===== src/rtl/mc_controller.sv =====
// Multi-cycle MIPS control FSM: sequences FETCH/DCD/EXE/MEM/WB and drives datapath selects/enables.
// Optional retired-instruction counter enabled by defining INSTRET_CNT_EN.
module mc_controller #(
    parameter int MEM_TIMEOUT = 15,
    parameter int CNT_W       = 32
) (
    input  logic             clk,
    input  logic             reset,
    input  logic [31:0]      instr,
    input  logic             zero,
    input  logic             gtz,
    input  logic             dm_ack,
    output logic             PC_Write,
    output logic             IR_Write,
    output logic [1:0]       NPCOp,
    output logic [1:0]       RegDst,
    output logic             AluSrc,
    output logic [1:0]       MemToReg,
    output logic             GPR_Write,
    output logic             DM_Write,
    output logic             dm_req,
    output logic             SignExt,
    output logic             LuiExt,
    output logic [2:0]       ALUOp,
    output logic [2:0]       state,
    output logic             illegal,
    output logic             mem_err,
    output logic [CNT_W-1:0] instret
);

    typedef enum logic [2:0] {
        S_FETCH = 3'd0,
        S_DCD   = 3'd1,
        S_EXE   = 3'd2,
        S_MEM   = 3'd3,
        S_WB    = 3'd4
    } state_t;

    localparam logic [7:0] TO_LAST = 8'(MEM_TIMEOUT - 1);

    state_t      r_state;
    state_t      w_next;
    logic [7:0]  r_wait;

    logic [5:0]  w_op;
    logic [5:0]  w_funct;
    logic        w_addu, w_subu, w_jr, w_ori, w_lui, w_lw, w_sw, w_beq, w_bgtz, w_jal;
    logic        w_rtype, w_legal, w_timeout;
    logic        w_unused;

    logic        w_pc_write, w_ir_write, w_gpr_write, w_dm_write, w_dm_req;
    logic        w_illegal, w_mem_err;

    assign w_op     = instr[31:26];
    assign w_funct  = instr[5:0];
    assign w_unused = ^instr[25:6];

    assign w_addu  = (w_op == 6'h00) && (w_funct == 6'h21);
    assign w_subu  = (w_op == 6'h00) && (w_funct == 6'h23);
    assign w_jr    = (w_op == 6'h00) && (w_funct == 6'h08);
    assign w_ori   = (w_op == 6'h0d);
    assign w_lui   = (w_op == 6'h0f);
    assign w_lw    = (w_op == 6'h23);
    assign w_sw    = (w_op == 6'h2b);
    assign w_beq   = (w_op == 6'h04);
    assign w_bgtz  = (w_op == 6'h07);
    assign w_jal   = (w_op == 6'h03);
    assign w_rtype = w_addu | w_subu;
    assign w_legal = w_rtype | w_jr | w_ori | w_lui | w_lw | w_sw | w_beq | w_bgtz | w_jal;

    // Ack in the last allowed cycle takes priority over the abort.
    assign w_timeout = (r_state == S_MEM) && (r_wait == TO_LAST) && !dm_ack;

    always_ff @(posedge clk or negedge reset) begin
        if (!reset) begin
            r_state <= S_FETCH;
        end else begin
            r_state <= w_next;
        end
    end

    always_ff @(posedge clk or negedge reset) begin
        if (!reset) begin
            r_wait <= 8'd0;
        end else if ((r_state == S_MEM) && (w_next == S_MEM)) begin
            r_wait <= r_wait + 8'd1;
        end else begin
            r_wait <= 8'd0;
        end
    end

    always_comb begin
        w_next = r_state;
        case (r_state)
            S_FETCH: w_next = S_DCD;
            S_DCD: begin
                if (w_jal || w_jr || !w_legal) w_next = S_FETCH;
                else                           w_next = S_EXE;
            end
            S_EXE: begin
                if (w_beq || w_bgtz)   w_next = S_FETCH;
                else if (w_lw || w_sw) w_next = S_MEM;
                else                   w_next = S_WB;
            end
            S_MEM: begin
                if (dm_ack)         w_next = w_lw ? S_WB : S_FETCH;
                else if (w_timeout) w_next = S_FETCH;
                else                w_next = S_MEM;
            end
            S_WB:    w_next = S_FETCH;
            default: w_next = S_FETCH;
        endcase
    end

    always_comb begin
        w_pc_write  = 1'b0;
        w_ir_write  = 1'b0;
        w_gpr_write = 1'b0;
        w_dm_write  = 1'b0;
        w_dm_req    = 1'b0;
        w_illegal   = 1'b0;
        w_mem_err   = 1'b0;
        NPCOp       = 2'b00;
        RegDst      = 2'b00;
        MemToReg    = 2'b00;
        AluSrc      = 1'b0;
        SignExt     = 1'b0;
        LuiExt      = 1'b0;
        ALUOp       = 3'b000;

        // ALU and extension selects held steady for the whole EXE..WB span.
        if ((r_state == S_EXE) || (r_state == S_MEM) || (r_state == S_WB)) begin
            if (w_subu || w_beq) ALUOp = 3'b001;
            if (w_ori || w_lui) begin
                ALUOp  = 3'b010;
                AluSrc = 1'b1;
            end
            if (w_lui) LuiExt = 1'b1;
            if (w_lw || w_sw) begin
                AluSrc  = 1'b1;
                SignExt = 1'b1;
            end
            if (w_beq || w_bgtz) SignExt = 1'b1;
        end

        case (r_state)
            S_FETCH: begin
                w_ir_write = 1'b1;
                w_pc_write = 1'b1;
            end
            S_DCD: begin
                if (w_jal) begin
                    w_gpr_write = 1'b1;
                    RegDst      = 2'b10;
                    MemToReg    = 2'b10;
                    w_pc_write  = 1'b1;
                    NPCOp       = 2'b10;
                end else if (w_jr) begin
                    w_pc_write = 1'b1;
                    NPCOp      = 2'b11;
                end else if (!w_legal) begin
                    w_illegal = 1'b1;
                end
            end
            S_EXE: begin
                if (w_beq) begin
                    w_pc_write = zero;
                    NPCOp      = 2'b01;
                end else if (w_bgtz) begin
                    w_pc_write = gtz;
                    NPCOp      = 2'b01;
                end
            end
            S_MEM: begin
                w_dm_req   = 1'b1;
                w_dm_write = w_sw;
                w_mem_err  = w_timeout;
            end
            S_WB: begin
                w_gpr_write = 1'b1;
                if (w_rtype) RegDst = 2'b01;
                if (w_lw)    MemToReg = 2'b01;
            end
            default: ;
        endcase
    end

    assign PC_Write  = w_pc_write  & reset;
    assign IR_Write  = w_ir_write  & reset;
    assign GPR_Write = w_gpr_write & reset;
    assign DM_Write  = w_dm_write  & reset;
    assign dm_req    = w_dm_req    & reset;
    assign illegal   = w_illegal   & reset;
    assign mem_err   = w_mem_err   & reset;
    assign state     = r_state;

`ifdef INSTRET_CNT_EN
    logic             w_retire;
    logic [CNT_W-1:0] r_instret;

    assign w_retire = ((r_state == S_DCD) && (w_jal || w_jr))
                   || ((r_state == S_EXE) && (w_beq || w_bgtz))
                   || ((r_state == S_MEM) && w_sw && dm_ack)
                   ||  (r_state == S_WB);

    always_ff @(posedge clk or negedge reset) begin
        if (!reset) begin
            r_instret <= '0;
        end else if (w_retire) begin
            r_instret <= r_instret + CNT_W'(1);
        end
    end

    assign instret = r_instret;
`else
    assign instret = '0;
`endif

endmodule

===== config.mk =====
export PLATFORM = ihp-sg13g2
export DESIGN_NAME = mc_controller
export DESIGN_NICKNAME = d
export VERILOG_FILES = /design/src/rtl/mc_controller.sv
export SDC_FILE = /design/constraint.sdc
export NUM_CORES = 1
export LEC_CHECK = 0
export ABC_AREA = 1
export ABC_CLOCK_PERIOD_IN_PS = 900
export BUFFER_PORTS_ARGS = -buffer_cell sg13g2_buf_2
export CAP_MARGIN = 10
export CORE_UTILIZATION = 42
export CTS_CLUSTER_DIAMETER = 40
export DETAILED_ROUTE_END_ITERATION = 10
export MAX_ROUTING_LAYER = Metal4
export PLACE_DENSITY_LB_ADDON = 0.25
export SETUP_SLACK_MARGIN = 0.5
export SYNTH_ARGS = -nofsm -noshare
export SYNTH_HDL_FRONTEND = slang
export SYNTH_SLANG_ARGS = --single-unit
export TNS_END_PERCENT = 20

===== constraint.sdc =====
create_clock -name clk -period 0.9 [get_ports clk]
set_input_delay 0.045 -clock clk [delete_from_list [all_inputs] [get_ports clk]]
set_output_delay 0.045 -clock clk [all_outputs]
set_load 0.03 [all_outputs]

===== ihp-sg13g2_excerpts/config.mk =====
# From ihp-sg13g2/config.mk (excerpt)
# A value set with ?= is a default, which the design's own settings replace.
export DONT_USE_CELLS += \
sg13g2_lgcp_1 \
sg13g2_sighold \
sg13g2_slgcp_1 \
sg13g2_dfrbp_2
export CORE_MARGIN ?= 17.5
export PLACE_DENSITY ?= 0.65
export MIN_ROUTING_LAYER    ?= Metal2
export MAX_ROUTING_LAYER    ?= Metal5

===== ihp-sg13g2_excerpts/tech.lef =====
# From ihp-sg13g2/lef/sg13g2_tech.lef (excerpt)
LAYER Metal2
  TYPE ROUTING ;
  DIRECTION VERTICAL ;
  PITCH 0.48 ;
  WIDTH 0.20 ;
END Metal2
LAYER Metal3
  TYPE ROUTING ;
  DIRECTION HORIZONTAL ;
  PITCH 0.42 ;
  WIDTH 0.20 ;
END Metal3
LAYER Metal4
  TYPE ROUTING ;
  DIRECTION VERTICAL ;
  PITCH 0.48 ;
  WIDTH 0.20 ;
END Metal4
LAYER Metal5
  TYPE ROUTING ;
  DIRECTION HORIZONTAL ;
  PITCH 0.42 ;
  WIDTH 0.20 ;
END Metal5
# From ihp-sg13g2/lef/sg13g2_stdcell.lef (excerpt)
SITE CoreSite
  CLASS CORE ;
  SIZE 0.48 BY 3.78 ;
END CoreSite

===== ihp-sg13g2_excerpts/setRC.tcl =====
# From ihp-sg13g2/setRC.tcl (excerpt)
# kohm/um and pF/um, for estimates until the routed wires are extracted.
set_layer_rc -layer Metal2 -resistance 2.53519E-03 -capacitance 1.69121E-04
set_layer_rc -layer Metal3 -resistance 1.54329E-03 -capacitance 1.82832E-04
set_layer_rc -layer Metal4 -resistance 6.31424E-04 -capacitance 1.66454E-04
set_layer_rc -layer Metal5 -resistance 6.84051E-04 -capacitance 8.57431E-05
set_wire_rc -signal -resistance 2.07259E-03 -capacitance 1.73072E-04
set_wire_rc -clock -resistance 2.48603E-03 -capacitance 1.44812E-04

===== ihp-sg13g2_excerpts/cells.lib =====
/* Excerpt of the cell library that the flow read, with its values unchanged. Cells: for some kinds
   of gate, the type with the most total area after synthesis (run 1). It also covers part of the
   worst setup path after layout (run 1). Delay tables are given for some arcs of that path, cut to
   the rows and columns near its slews and loads. The other tables are samples, cut to their first
   index points. Everything else is left out. */
/* ihp-sg13g2/lib/sg13g2_stdcell_typ_1p20V_25C.lib */
library (sg13g2_stdcell_typ_1p20V_25C) {
  delay_model : table_lookup;
  capacitive_load_unit (1,pf);
  leakage_power_unit : "1pW";
  time_unit : "1ns";
  voltage_unit : "1V";
  nom_temperature : 25;
  nom_voltage : 1.2;
  operating_conditions (sg13g2_stdcell_typ_1p20V_25C) {
    process : 1;
    temperature : 25;
    voltage : 1.2;
  }
  power_lut_template (POWER_7x7ds1) {
    variable_1 : input_transition_time;
    variable_2 : total_output_net_capacitance;
  }
  lu_table_template (TIMING_DELAY_7x7ds1) {
    variable_1 : input_net_transition;
    variable_2 : total_output_net_capacitance;
  }
  power_lut_template (passive_POWER_7x1ds1) {
    variable_1 : input_transition_time;
  }
  cell (sg13g2_buf_1) {
    area : 7.2576;
    cell_leakage_power : 110.317;
    pin (X) {
      direction : "output";
      function : "A";
      max_capacitance : 0.3;
      internal_power () {
        related_pin : "A";
        rise_power (POWER_7x7ds1) {
          index_1 ("0.0186, 0.0966");
          index_2 ("0.001, 0.0234");
          values ( \
            "0.00571442, 0.00612442", \
            "0.00544305, 0.00577911" \
          );
        }
      }
    }
    pin (A) {
      direction : "input";
      capacitance : 0.00226339;
    }
  }
  cell (sg13g2_buf_2) {
    area : 9.072;
    pin (X) {
      direction : "output";
      function : "A";
      max_capacitance : 0.6;
      timing () {
        related_pin : "A";
        timing_sense : positive_unate;
        timing_type : combinational;
        cell_rise (TIMING_DELAY_7x7ds1) {
          index_1 ("0.0966, 0.174");
          index_2 ("0.001, 0.0468");
          values ( \
            "0.0935084, 0.164723", \
            "0.117733, 0.190429" \
          );
        }
      }
    }
    pin (A) {
      direction : "input";
      capacitance : 0.00261926;
    }
  }
  cell (sg13g2_dfrbpq_1) {
    area : 48.9888;
    cell_leakage_power : 510.516;
    pin (Q) {
      direction : "output";
      function : "IQ";
      max_capacitance : 0.3;
    }
    pin (CLK) {
      direction : "input";
      capacitance : 0.00276968;
      internal_power () {
        rise_power (passive_POWER_7x1ds1) {
          index_1 ("0.0186, 0.0966, 0.174");
          values ( \
            "0.0110468, 0.0106605, 0.0106869" \
          );
        }
      }
    }
    pin (D) {
      direction : "input";
      capacitance : 0.00141962;
    }
    pin (RESET_B) {
      direction : "input";
      capacitance : 0.00508666;
    }
    ff (IQ,IQN) {
      clear : "RESET_B'";
      clocked_on : "CLK";
      next_state : "D";
    }
  }
  cell (sg13g2_dfrbpq_2) {
    area : 50.8032;
    pin (Q) {
      direction : "output";
      function : "IQ";
      max_capacitance : 0.6;
      timing () {
        related_pin : "CLK";
        timing_sense : non_unate;
        timing_type : rising_edge;
        cell_rise (TIMING_DELAY_7x7ds1) {
          index_1 ("0.0186, 0.0966, 0.174");
          index_2 ("0.001, 0.0468");
          values ( \
            "0.167479, 0.239245", \
            "0.205028, 0.276785", \
            "0.230715, 0.302456" \
          );
        }
      }
    }
    pin (CLK) {
      direction : "input";
      capacitance : 0.00277906;
    }
    pin (D) {
      direction : "input";
      capacitance : 0.00142328;
    }
    pin (RESET_B) {
      direction : "input";
      capacitance : 0.00513072;
    }
    ff (IQ,IQN) {
      clear : "RESET_B'";
      clocked_on : "CLK";
      next_state : "D";
    }
  }
  cell (sg13g2_inv_2) {
    area : 7.2576;
    pin (Y) {
      direction : "output";
      function : "!(A)";
      max_capacitance : 0.6;
      timing () {
        related_pin : "A";
        timing_sense : negative_unate;
        timing_type : combinational;
        cell_fall (TIMING_DELAY_7x7ds1) {
          index_1 ("0.0186, 0.0966, 0.174");
          index_2 ("0.001, 0.0468, 0.078");
          values ( \
            "0.0173028, 0.0716669, 0.106156", \
            "0.0342181, 0.117249, 0.15504", \
            "0.0429622, 0.15119, 0.195612" \
          );
        }
      }
    }
    pin (A) {
      direction : "input";
      capacitance : 0.00567488;
    }
  }
  cell (sg13g2_nor2_1) {
    area : 7.2576;
    cell_leakage_power : 82.9235;
    pin (Y) {
      direction : "output";
      function : "!(A+B)";
      max_capacitance : 0.3;
    }
    pin (A) {
      direction : "input";
      capacitance : 0.00304068;
    }
    pin (B) {
      direction : "input";
      capacitance : 0.00291906;
    }
  }
  cell (sg13g2_nor4_2) {
    area : 21.7728;
    pin (Y) {
      direction : "output";
      function : "!(A+B+C+D)";
      max_capacitance : 0.6;
      timing () {
        related_pin : "C";
        timing_sense : negative_unate;
        timing_type : combinational;
        cell_rise (TIMING_DELAY_7x7ds1) {
          index_1 ("0.0186, 0.0966, 0.174");
          index_2 ("0.001, 0.0468");
          values ( \
            "0.0914896, 0.366506", \
            "0.115165, 0.392629", \
            "0.13108, 0.416917" \
          );
        }
      }
    }
    pin (A) {
      direction : "input";
      capacitance : 0.00575888;
    }
    pin (B) {
      direction : "input";
      capacitance : 0.00571716;
    }
    pin (C) {
      direction : "input";
      capacitance : 0.00567206;
    }
    pin (D) {
      direction : "input";
      capacitance : 0.00553397;
    }
  }
}

Cells and area after synthesis (run 1), for the excerpt's cell types
Instances and area
  dfrbpq_1: number 11, area of all instances 538.9 sq um
  buf_1: number 34, area of all instances 246.8 sq um
  nor2_1: number 26, area of all instances 188.7 sq um
  inv_2: number 3, area of all instances 21.8 sq um
  nor4_2: number 1, area of all instances 21.8 sq um
  other types (17): number 87, area of all instances 771.1 sq um
  all cells: number 162, area of all instances 1789.0 sq um

Worst setup path after layout (run 1), arc by arc
Extracted parasitics: loads include the wires, and delays are computed at the effective capacitance, not at the whole load.
Start of the path
  kind: flip-flop to output port
  launch clock arrival: 0.1526 ns
Arcs
  dfrbpq_2: arc CLK -> Q, edge in and out rise -> rise, input wire delay 0.0000 ns, input transition 0.0533 ns, fanout 3, load capacitance 0.0230 pF, cell delay 0.2186 ns
  inv_2: arc A -> Y, edge in and out rise -> fall, input wire delay 0.0002 ns, input transition 0.0585 ns, fanout 2, load capacitance 0.0098 pF, cell delay 0.0392 ns
  nor3_2: arc C -> Y, edge in and out fall -> rise, input wire delay 0.0000 ns, input transition 0.0270 ns, fanout 2, load capacitance 0.0198 pF, cell delay 0.1340 ns
  buf_2: arc A -> X, edge in and out rise -> rise, input wire delay 0.0004 ns, input transition 0.1540 ns, fanout 2, load capacitance 0.0110 pF, cell delay 0.1272 ns
  inv_2: arc A -> Y, edge in and out rise -> fall, input wire delay 0.0001 ns, input transition 0.0386 ns, fanout 2, load capacitance 0.0104 pF, cell delay 0.0342 ns
  nor4_2: arc C -> Y, edge in and out fall -> rise, input wire delay 0.0001 ns, input transition 0.0244 ns, fanout 1, load capacitance 0.0036 pF, cell delay 0.1087 ns
  buf_2: arc A -> X, edge in and out rise -> rise, input wire delay 0.0000 ns, input transition 0.0988 ns, fanout 1, load capacitance 0.0329 pF, cell delay 0.1434 ns
End of the path
  data arrival time: 0.9594 ns
  data required time: 0.8550 ns
  slack: -0.1044 ns

==> impl_summary.log, run 1 <==
INFO  metric run_status = finished, violations left
INFO  metric violations = negative setup slack
INFO  metric p_total = 1.47 mW
INFO  metric hold_path_end = state[2]
INFO  metric ys_seq_area_share = 30.1%
INFO  metric fin_ws = -104 ps
INFO  metric clk_transition_reported_paths = 50 ps
INFO  metric tapcells_inserted = 0
INFO  metric yosysTopAreaCell = sg13g2_dfrbpq_1
INFO  metric fin_area = 2630 um2
INFO  metric finalWirelength = 4530 um
INFO  metric critical_path_peak_fanout = 3
INFO  metric min_delay_path_depth = 3
INFO  metric max_freq = 996 MHz
INFO  metric cts_tree = built
INFO  metric areaGrowthSynthToFinish = 46.9%
INFO  metric timing.clock.skew = 10.8 ps
INFO  metric critPathKind = reg -> out
INFO  metric detail_route.first_pass.iterations = 4
INFO  metric pins_over_their_fanout_limit = 0
INFO  metric setup-violations-final = 24
INFO  metric clk_path_buf_depth = 2
INFO  metric required_time_of_the_worst_setup_path = 850 ps
INFO  metric design.final.nets = 268
INFO  metric slowest_stage = sg13g2_dfrbpq_2
INFO  metric first_global_vias = 1093
INFO  metric placement_rows = 16
INFO  metric hold_ws = 77.9 ps
INFO  metric regToRegEndpoint = state[2]
INFO  metric min-delay-start = dm_ack
INFO  metric non_filler_instance_count_after_layout = 230
INFO  metric critical_path.cell_chain = inv_2 > nor3_2 > buf_2 > inv_2 > nor4_2 > buf_2
INFO  metric synthDistinctLibCells = 22
INFO  metric die_width = 100 um
INFO  metric period_utilisation_layout = 112%
INFO  metric final_layout_size_suffix_gt1_share = 41.3%
INFO  metric top_post_synthesis_cells_by_area = sg13g2_dfrbpq_1 30%, sg13g2_buf_1 14%, sg13g2_nor2_1 11%, sg13g2_nand2_1 5.7%, sg13g2_nand3_1 5.1%
INFO  metric postCtsHoldBufs = 0
INFO  metric grt_pass1_wl = 6800 um
INFO  metric fp.dieH = 100 um
INFO  metric power.density_cell_area = 561 nW/um2
INFO  metric timing.critical_path.from_type = flop
INFO  metric worst_slew_margin_rel = 91.6%
INFO  metric globalRouteOverflowTotal = 0
INFO  metric synth_seq_cells = 11
INFO  metric grt_setup_unrepaired = yes
INFO  metric numPortBuffers = 37
INFO  metric wl_per_cell = 19.7 um
INFO  metric postSynthAreaPerCell = 11.0 um2
INFO  metric grt_util_all_layers = 8.48%
INFO  metric vias_per_cell = 4.57
INFO  metric floorplan.initialDensity = 45.6%
INFO  metric routed-via-count = 1052
INFO  metric detail_route.drc_violations = 0
INFO  metric worst-r2r-cell-count = 8
INFO  metric drtAntennaViolNets = 0
INFO  metric cp_data_arrival_time = 960 ps
INFO  metric maximum_number_of_pins_on_one_net_before_global_route_repair = 9
INFO  metric dpl-instance-area = 2290 um2
INFO  metric worstSetupEndpointType = output pin
INFO  metric worstMarginPinSlew = 210 ps
INFO  metric setup_slack_reg_to_reg = -70 ps
INFO  metric final-max-slew-violation-count = 0
INFO  metric synth_cells = 162
INFO  metric cts_made_buffers = 3
INFO  metric hpwl = 3810 um
INFO  metric die_area = 10100 um2
INFO  metric crit-reg2reg-launch = state[1]
INFO  metric setup_total_negative_slack = -1020 ps
INFO  metric synthesis.area = 1790 um2
INFO  metric placed_cells_incl_taps = 213
INFO  metric min_path_type = in -> reg
INFO  metric drtIter0Drc = 38
INFO  metric placeableCoreArea = 3920 um2
INFO  metric power.ir.vdd_worst = 5.33 mV
INFO  metric clock_period_minus_worst_slack = 1000 ps
INFO  metric cts_h_tree_depth = 1
INFO  metric standby_leakage_power = 97.7 nW
INFO  metric clock-sinks = 11
INFO  metric finalHoldViolCount = 0
INFO  metric place_ws = 7.30 ps
INFO  metric final_core_utilization = 67.0%
INFO  metric number_of_maximum_capacitance_violations = 0
INFO  metric yosysWarningCount = 1
INFO  metric initial_antenna_violation_count = 0
INFO  metric cp_slowest_stage_delay = 220 ps
INFO  metric synth_top_area_share = 30.1%
INFO  metric clk_latency = 160 ps
INFO  metric ctsRootBufferMaster = sg13g2_buf_2
INFO  metric globalplace.congestion = 0.666
INFO  metric antenna_cells = 0
INFO  metric pin_count = 91
final cells by class:
class                      count  area [um2]
fill                         208        1290
clock buffer                   3        27.2
inverter                      19         129
timing repair buffer          66         684
clock inverter                 1        5.44
tie                           33         240
multi-input combinational     97         994
sequential                    11         548
how the worst max path moves through the flow:
stage | startpoint | depth (start not counted) | endpoint
CTS | state[1] | 6 | DM_Write
finish | state[1] | 6 | DM_Write
global placement | state[1] | 8 | PC_Write
detailed placement | state[1] | 8 | PC_Write
global route | state[0] | 6 | DM_Write
floorplan | state[0] | 6 | r_wait[7]
power breakdown:
group | internal, mW | switching, mW
combinational | 0.219 | 0.360
sequential | 0.708 | 0.0215
clock | 0.0698 | 0.0943
total | 0.997 | 0.476
worst max-delay path: cells and delay by family (launching register included):
family        cells  cell delay (ps)
flops             1              220
buf+inv           4              340
simple gates      2              240
state kept, by name, indices dropped and copies added, names as in the netlist:
name and count:
r_wait 8, state 3
logic make-up after synthesis:
logic type,after synthesis,share of synthesized area (%)
flip-flops,11,30.1
AND/OR/NAND/NOR,90,46.0
AO/OA/AOI/OAI,7,3.55
other,1,0.406
buffers and inverters,53,19.9
metal layers:
| metal | vias up | share of wire (%) | track usage [%] | wire length (um) |
|---|---|---|---|---|
| Metal5 | - | 0 | - | 0 |
| Metal4 | 0 | 1.1 | 0 | 50 |
| Metal3 | 16 | 44 | 9.76 | 1990 |
| Metal2 | 446 | 55 | 15.3 | 2490 |
| Metal1 | 590 | - | - | - |
repair_timing:
| item | in CTS | in global routing |
|---|---|---|
| setup endpoints to repair | 32 | 37 |
| pin swaps | 13 | 5 |
| setup buffers | 10 | 3 |
| gates resized for setup | 22 | 18 |
cells in the mapped netlist, drive strengths merged:
cell    count
nor3       12
nor2       29
dfrbpq     11
and2        2
o21ai       2
inv        19
buf        34
nand2      19
nand2b      2
a21oi       5
tielo       1
nor4        4
nand3      10
nor2b      11
nand4       1
cells in the final DEF, fill, tap and decap left out, types with 7 or more instances in the layout:
cell	count
sg13g2_buf_2	36
sg13g2_tielo	33
sg13g2_nor2_1	23
sg13g2_buf_1	23
sg13g2_nand2_1	13
sg13g2_inv_1	12
sg13g2_nor3_2	10
sg13g2_nand3_1	10
sg13g2_buf_8	8
sg13g2_nor2b_2	7
Note: power is estimated with default switching activity, not from simulation.
==> run 2, diff against run 1 <==
GPL_TIMING_DRIVEN = 0   (was unset)
==> run 2 against run 1 <==
The run still ends with negative setup slack unresolved. Largest cell class unchanged. Non-clock buffer count rose by 19. Utilization rose by 3.1 points. Critical path depth rose by 1. Flip-flop and latch count did not move. Critical path type unchanged. Clock skew fell by 4.5 ps. Cell count rose by 8.3%.
==> impl_summary.log, run 2 (same netlist as run 1, synthesis figures left out) <==
INFO  metric design.final.nets = 287
INFO  metric worst_slew_margin_rel = 91.3%
INFO  metric min_path_type = in -> reg
INFO  metric use_metal4 = 0%
INFO  metric grt.metal2_usage = 15.2%
INFO  metric final_layout_size_suffix_gt1_share = 35.3%
INFO  metric slowest_stage = sg13g2_dfrbpq_2
INFO  metric required_time_of_the_worst_setup_path = 850 ps
INFO  metric die_area = 10100 um2
INFO  metric critical_path.cell_chain = inv_4 > nor3_2 > nand3_1 > buf_2 > buf_1 > nand2_2 > buf_8
INFO  metric number_of_maximum_capacitance_violations = 0
INFO  metric drtAntennaViolNets = 0
INFO  metric dpl-instance-area = 2440 um2
INFO  metric timing.critical_path.from_type = flop
INFO  metric min-delay-start = dm_ack
INFO  metric clk_transition_reported_paths = 60 ps
INFO  metric pins_over_their_fanout_limit = 0
INFO  metric crit-reg2reg-launch = r_wait[0]
INFO  metric worstSetupEndpointType = output pin
INFO  metric clk_path_buf_depth = 2
INFO  metric maximum_number_of_pins_on_one_net_before_global_route_repair = 9
INFO  metric grt_setup_unrepaired = yes
INFO  metric fin_ws = -113 ps
INFO  metric placeableCoreArea = 3920 um2
INFO  metric cp_data_arrival_time = 970 ps
INFO  metric globalplace.congestion = 0.644
INFO  metric standby_leakage_power = 86.6 nW
INFO  metric most_flops_register = r_wait
INFO  metric detail_route.first_pass.iterations = 4
INFO  metric areaGrowthSynthToFinish = 53.5%
INFO  metric run_status = finished, violations left
INFO  metric comb_power_share = 38.9%
INFO  metric numPortBuffers = 37
INFO  metric placement_rows = 16
INFO  metric floorplan.initialDensity = 45.6%
INFO  metric final-max-slew-violation-count = 0
INFO  metric worst-r2r-cell-count = 8
INFO  metric setup_slack_reg_to_reg = -30 ps
INFO  metric p_sw_share = 33.2%
INFO  metric hpwl = 3800 um
INFO  metric layout_common_cells = 45 x sg13g2_buf_1, 33 x sg13g2_tielo, 33 x sg13g2_buf_2, 24 x sg13g2_nor2_1, 13 x sg13g2_inv_1
INFO  metric cts_made_buffers = 3
INFO  metric clock-sinks = 11
INFO  metric final_common_cell = sg13g2_buf_1
INFO  metric clock_period_minus_worst_slack = 1010 ps
INFO  metric tapcells_inserted = 0
INFO  metric violations = negative setup slack
INFO  metric final_core_utilization = 70.1%
INFO  metric clk_latency = 170 ps
INFO  metric timing.clock.skew = 6.26 ps
INFO  metric period_utilisation_layout = 113%
INFO  metric postCtsHoldBufs = 0
INFO  metric worstMarginPinSlew = 217 ps
INFO  metric fp.dieH = 100 um
INFO  metric finalWirelength = 4760 um
INFO  metric grt_util_all_layers = 8.86%
INFO  metric p_total = 1.49 mW
INFO  metric grt_use_metal3 = 10.8%
INFO  metric wl_per_cell = 19.1 um
INFO  metric net-switching-power = 0.494 mW
INFO  metric hold_ws = 68.8 ps
INFO  metric hold_path_end = state[2]
INFO  metric critPathKind = reg -> out
INFO  metric pin_count = 91
INFO  metric first_global_vias = 1122
INFO  metric largest_register_ffs = 8
INFO  metric globalRouteOverflowTotal = 0
INFO  metric grt_pass1_wl = 6830 um
INFO  metric finalHoldViolCount = 0
INFO  metric regToRegEndpoint = r_wait[7]
INFO  metric n_fill_cell = 222
INFO  metric power.internal = 0.995 mW
INFO  metric setup-violations-final = 21
INFO  metric max_freq = 987 MHz
INFO  metric cts_h_tree_depth = 1
INFO  metric routed-via-count = 1104
INFO  metric vias_per_cell = 4.43
INFO  metric cp_slowest_stage_delay = 220 ps
INFO  metric fin_area = 2750 um2
INFO  metric initial_antenna_violation_count = 0
INFO  metric seqPwrFrac = 49.2%
INFO  metric ctsRootBufferMaster = sg13g2_buf_2
INFO  metric cts_tree = built
INFO  metric share_of_total_power_in_the_clock_network = 11.9%
INFO  metric power.ir.vdd_worst = 4.69 mV
INFO  metric min_delay_path_depth = 3
INFO  metric critical_path_peak_fanout = 3
INFO  metric grt-busiest-layer = Metal2
INFO  metric drtIter0Drc = 43
INFO  metric power.density_cell_area = 542 nW/um2
INFO  metric antenna_cells = 0
INFO  metric detail_route.drc_violations = 0
INFO  metric die_width = 100 um
INFO  metric setup_total_negative_slack = -922 ps
run 2: layout make-up:
| type | instances | area [um2] | share of cell area [%] |
|---|---|---|---|
| Buffer | 34 | 249 | 9.05 |
| Inverter | 19 | 127 | 4.62 |
| Clock inverter | 1 | 5.44 | 0.198 |
| Tie cell | 33 | 240 | 8.72 |
| Clock buffer | 3 | 27.2 | 0.991 |
| Timing Repair Buffer | 51 | 568 | 20.7 |
| Sequential cell | 11 | 544 | 19.8 |
| Multi-Input combinational cell | 97 | 987 | 35.9 |
run 2: power by group through the flow:
stage	clock network [mW]	logic [mW]	registers, mW
after CTS	0.179	0.548	0.733
after floorplan	0	0.294	0.779
after global placement	0	0.446	0.753
after detailed placement	0	0.451	0.753
after global routing	0.193	0.622	0.736
final	0.177	0.579	0.733
run 2: worst max-delay path by stage:
stage                     startpoint        end  slack (ps)  cells past startpoint
final                       state[0]   NPCOp[1]        -110                      7
after global routing        state[1]   NPCOp[0]        -210                      5
after CTS                   state[0]   NPCOp[0]        -110                      6
after detailed placement    state[0]  r_wait[1]         -30                      6
after global placement      state[0]  r_wait[4]          -5                      6
after floorplan             state[0]  r_wait[7]          60                      6
run 2: repair_timing:
item	CTS	global route
endpoints found under the setup margin	32	32
setup buffers	7	5
hold endpoints to repair	0	0
cloned	0	0
pin swaps	10	6
resized for setup	19	10
run 2: stage by stage:
| step | cells | worst slack [ps] |
|---|---|---|
| floorplan | 194 | 64.5 |
| global placement | 231 | -5.36 |
| detailed placement | 233 | -25.2 |
| CTS | 244 | -115 |
| global route | 249 | -209 |
| finish | 249 | -113 |
run 2: metal layers:
layer	share of wire (%)	up-vias	routed length, um
Metal1	-	626	-
Metal2	52	453	2470
Metal3	45	25	2160
Metal4	2.6	0	124
Metal5	0	-	0
run 2: worst max-delay path: cells and delay by family, from the launching register on:
kind,cells,cell delay (ps)
buffers and inverters,4,300
DFF,1,220
and+or+nand+nor,3,290
==> run 3, diff against run 2 <==
ABC_CLOCK_PERIOD_IN_PS = 950   (was 900)
clock period = 0.95 ns   (was 0.9 ns; I/O delays follow)
==> run 3 against run 2 <==
The flow still finishes with violations (negative setup slack). Clock power decreased by 9%. Register-to-register slack improved by 20 ps. Largest cell class unchanged. Cell count increased by 2.4%. Critical path type unchanged. Setup slack improved by 45 ps. First-iteration DRC count increased by 47%. Highest routed layer unchanged. Wire length decreased by 2.4%. Count of clock-buffer cells in the layout unchanged. Die area unchanged. Flip-flop and latch count unchanged. Design area increased by 4.8%. Via count increased by 0.82%.
==> impl_summary.log, run 3 (same netlist as run 1, synthesis figures left out) <==
INFO  metric run_status = finished, violations left
INFO  metric violations = negative setup slack
INFO  metric required_time_of_the_worst_setup_path = 900 ps
INFO  metric slowest_stage = sg13g2_dfrbpq_2
INFO  metric non_filler_instance_count_after_layout = 255
INFO  metric worstMarginPinSlew = 213 ps
INFO  metric detail_route.drc_violations = 0
INFO  metric wl_per_cell = 18.2 um
INFO  metric cts_h_tree_depth = 1
INFO  metric vias_per_cell = 4.36
INFO  metric clock_period_minus_worst_slack = 1020 ps
INFO  metric dpl-instance-area = 2450 um2
INFO  metric number_of_maximum_capacitance_violations = 0
INFO  metric period_utilisation_layout = 107%
INFO  metric globalplace.congestion = 0.652
INFO  metric fin_area = 2880 um2
INFO  metric cp_slowest_stage_delay = 230 ps
INFO  metric first_global_vias = 1103
INFO  metric clk_latency = 170 ps
INFO  metric design.final.nets = 293
INFO  metric worst_slew_margin_rel = 91.5%
INFO  metric power.ir.vdd_worst = 6.13 mV
INFO  metric setup_total_negative_slack = -617 ps
INFO  metric timing.critical_path.from_type = flop
INFO  metric clock-sinks = 11
INFO  metric pins_over_their_fanout_limit = 0
INFO  metric critPathKind = reg -> out
INFO  metric final_layout_size_suffix_gt1_share = 36.5%
INFO  metric standby_leakage_power = 85.0 nW
INFO  metric antenna_cells = 0
INFO  metric critical_path.n_buffers_inverters = 3
INFO  metric cts_made_buffers = 3
INFO  metric drtIter0Drc = 63
INFO  metric ctsRootBufferMaster = sg13g2_buf_2
INFO  metric die_width = 100 um
INFO  metric placeableCoreArea = 3920 um2
INFO  metric worstSetupEndpointType = output pin
INFO  metric grt_pass1_wl = 6790 um
INFO  metric critical_path.top_delay_family = buffers and inverters
INFO  metric max_freq = 982 MHz
INFO  metric largest_register_ffs = 8
INFO  metric numPortBuffers = 37
INFO  metric route.layer.metal2.wl = 2500 um
INFO  metric drtAntennaViolNets = 0
INFO  metric metal4WireLength = 98 um
INFO  metric initial_antenna_violation_count = 0
INFO  metric wl_metal3 = 2050 um
INFO  metric setup-violations-final = 15
INFO  metric routed-via-count = 1113
INFO  metric final_common_cell = sg13g2_buf_1
INFO  metric clk_transition_reported_paths = 70 ps
INFO  metric fin_ws = -68.7 ps
INFO  metric finalWirelength = 4650 um
INFO  metric final-max-slew-violation-count = 0
INFO  metric die_area = 10100 um2
INFO  metric placement_rows = 16
INFO  metric pin_count = 91
INFO  metric finalHoldViolCount = 0
INFO  metric tapcells_inserted = 0
INFO  metric postCtsHoldBufs = 0
INFO  metric detail_route.first_pass.iterations = 4
INFO  metric cp_data_arrival_time = 970 ps
INFO  metric floorplan.initialDensity = 45.6%
INFO  metric grt_util_all_layers = 8.74%
INFO  metric p_total = 1.52 mW
INFO  metric placed_cells_incl_taps = 233
INFO  metric layout_common_cells = 50 x sg13g2_buf_1, 33 x sg13g2_tielo, 30 x sg13g2_buf_2, 21 x sg13g2_nor2_1, 14 x sg13g2_inv_1
INFO  metric cts_tree = built
INFO  metric setup_slack_reg_to_reg = -10 ps
INFO  metric hpwl = 3710 um
INFO  metric most_flops_register = r_wait
INFO  metric min_path_type = in -> reg
INFO  metric maximum_number_of_pins_on_one_net_before_global_route_repair = 9
INFO  metric clk_path_buf_depth = 2
INFO  metric areaGrowthSynthToFinish = 60.9%
INFO  metric power.density_cell_area = 530 nW/um2
INFO  metric fp.dieH = 100 um
INFO  metric critical_path.cell_chain = buf_1 > nor3_2 > inv_1 > nor4_2 > buf_2
INFO  metric globalRouteOverflowTotal = 0
INFO  metric critical_path_peak_fanout = 5
INFO  metric grt_setup_unrepaired = yes
INFO  metric timing.clock.skew = 12.3 ps
-- run 3: layout make-up --
cell class	instances	area (um2)
Buffer	34	249
Clock buffer	3	27.2
Clock inverter	1	5.44
Fill cell	197	1040
Inverter	19	125
Multi-Input combinational cell	97	1010
Sequential cell	11	546
Tie cell	33	240
Timing Repair Buffer	57	680
-- run 3: where the power goes --
group,total [mW],switching [mW],internal (mW)
sequential,0.697,0.0268,0.671
clock,0.161,0.0947,0.0662
combinational,0.666,0.375,0.291
-- run 3: path summary, 6_finish.rpt --
kind                           start  cells past startpoint         to
hold reg to reg            r_wait[0]                      1  r_wait[0]
setup reg to reg            state[2]                      6  r_wait[4]
max in group asynchronous      reset                      2  r_wait[2]
hold / removal                dm_ack                      3   state[2]
setup / recovery            state[2]                      5   DM_Write
min in group asynchronous      reset                      2   state[2]
-- run 3: through the flow --
stage                     utilization, %  hold WS (ps)  worst slack, ps
after CTS                           70.7          55.9            -49.5
final                               73.4          59.7            -68.7
after detailed placement            62.5           243             38.9
after global routing                73.4          57.2             -144
after global placement              62.1           239             60.5
after floorplan                        -           145              115
-- run 3: layer usage --
metal	part of all wire, %	GRT usage [%]	up-vias
Metal5	0	-	-
Metal4	2.1	0.299	0
Metal3	44	9.98	20
Metal2	54	15.5	452
Metal1	-	-	641
-- run 3: timing repair --
| item | in CTS | in global routing |
|---|---|---|
| setup buffers | 15 | 3 |
| setup endpoints to repair | 32 | 32 |
| resized for setup | 27 | 15 |
| hold endpoints to repair | 0 | 0 |
| pin swaps | 15 | 9 |
-- run 3: worst min-delay path, delay by kind of cell --
family	cells	cell delay, ps
AND/OR/NAND/NOR	2	90
buffers and inverters	1	60
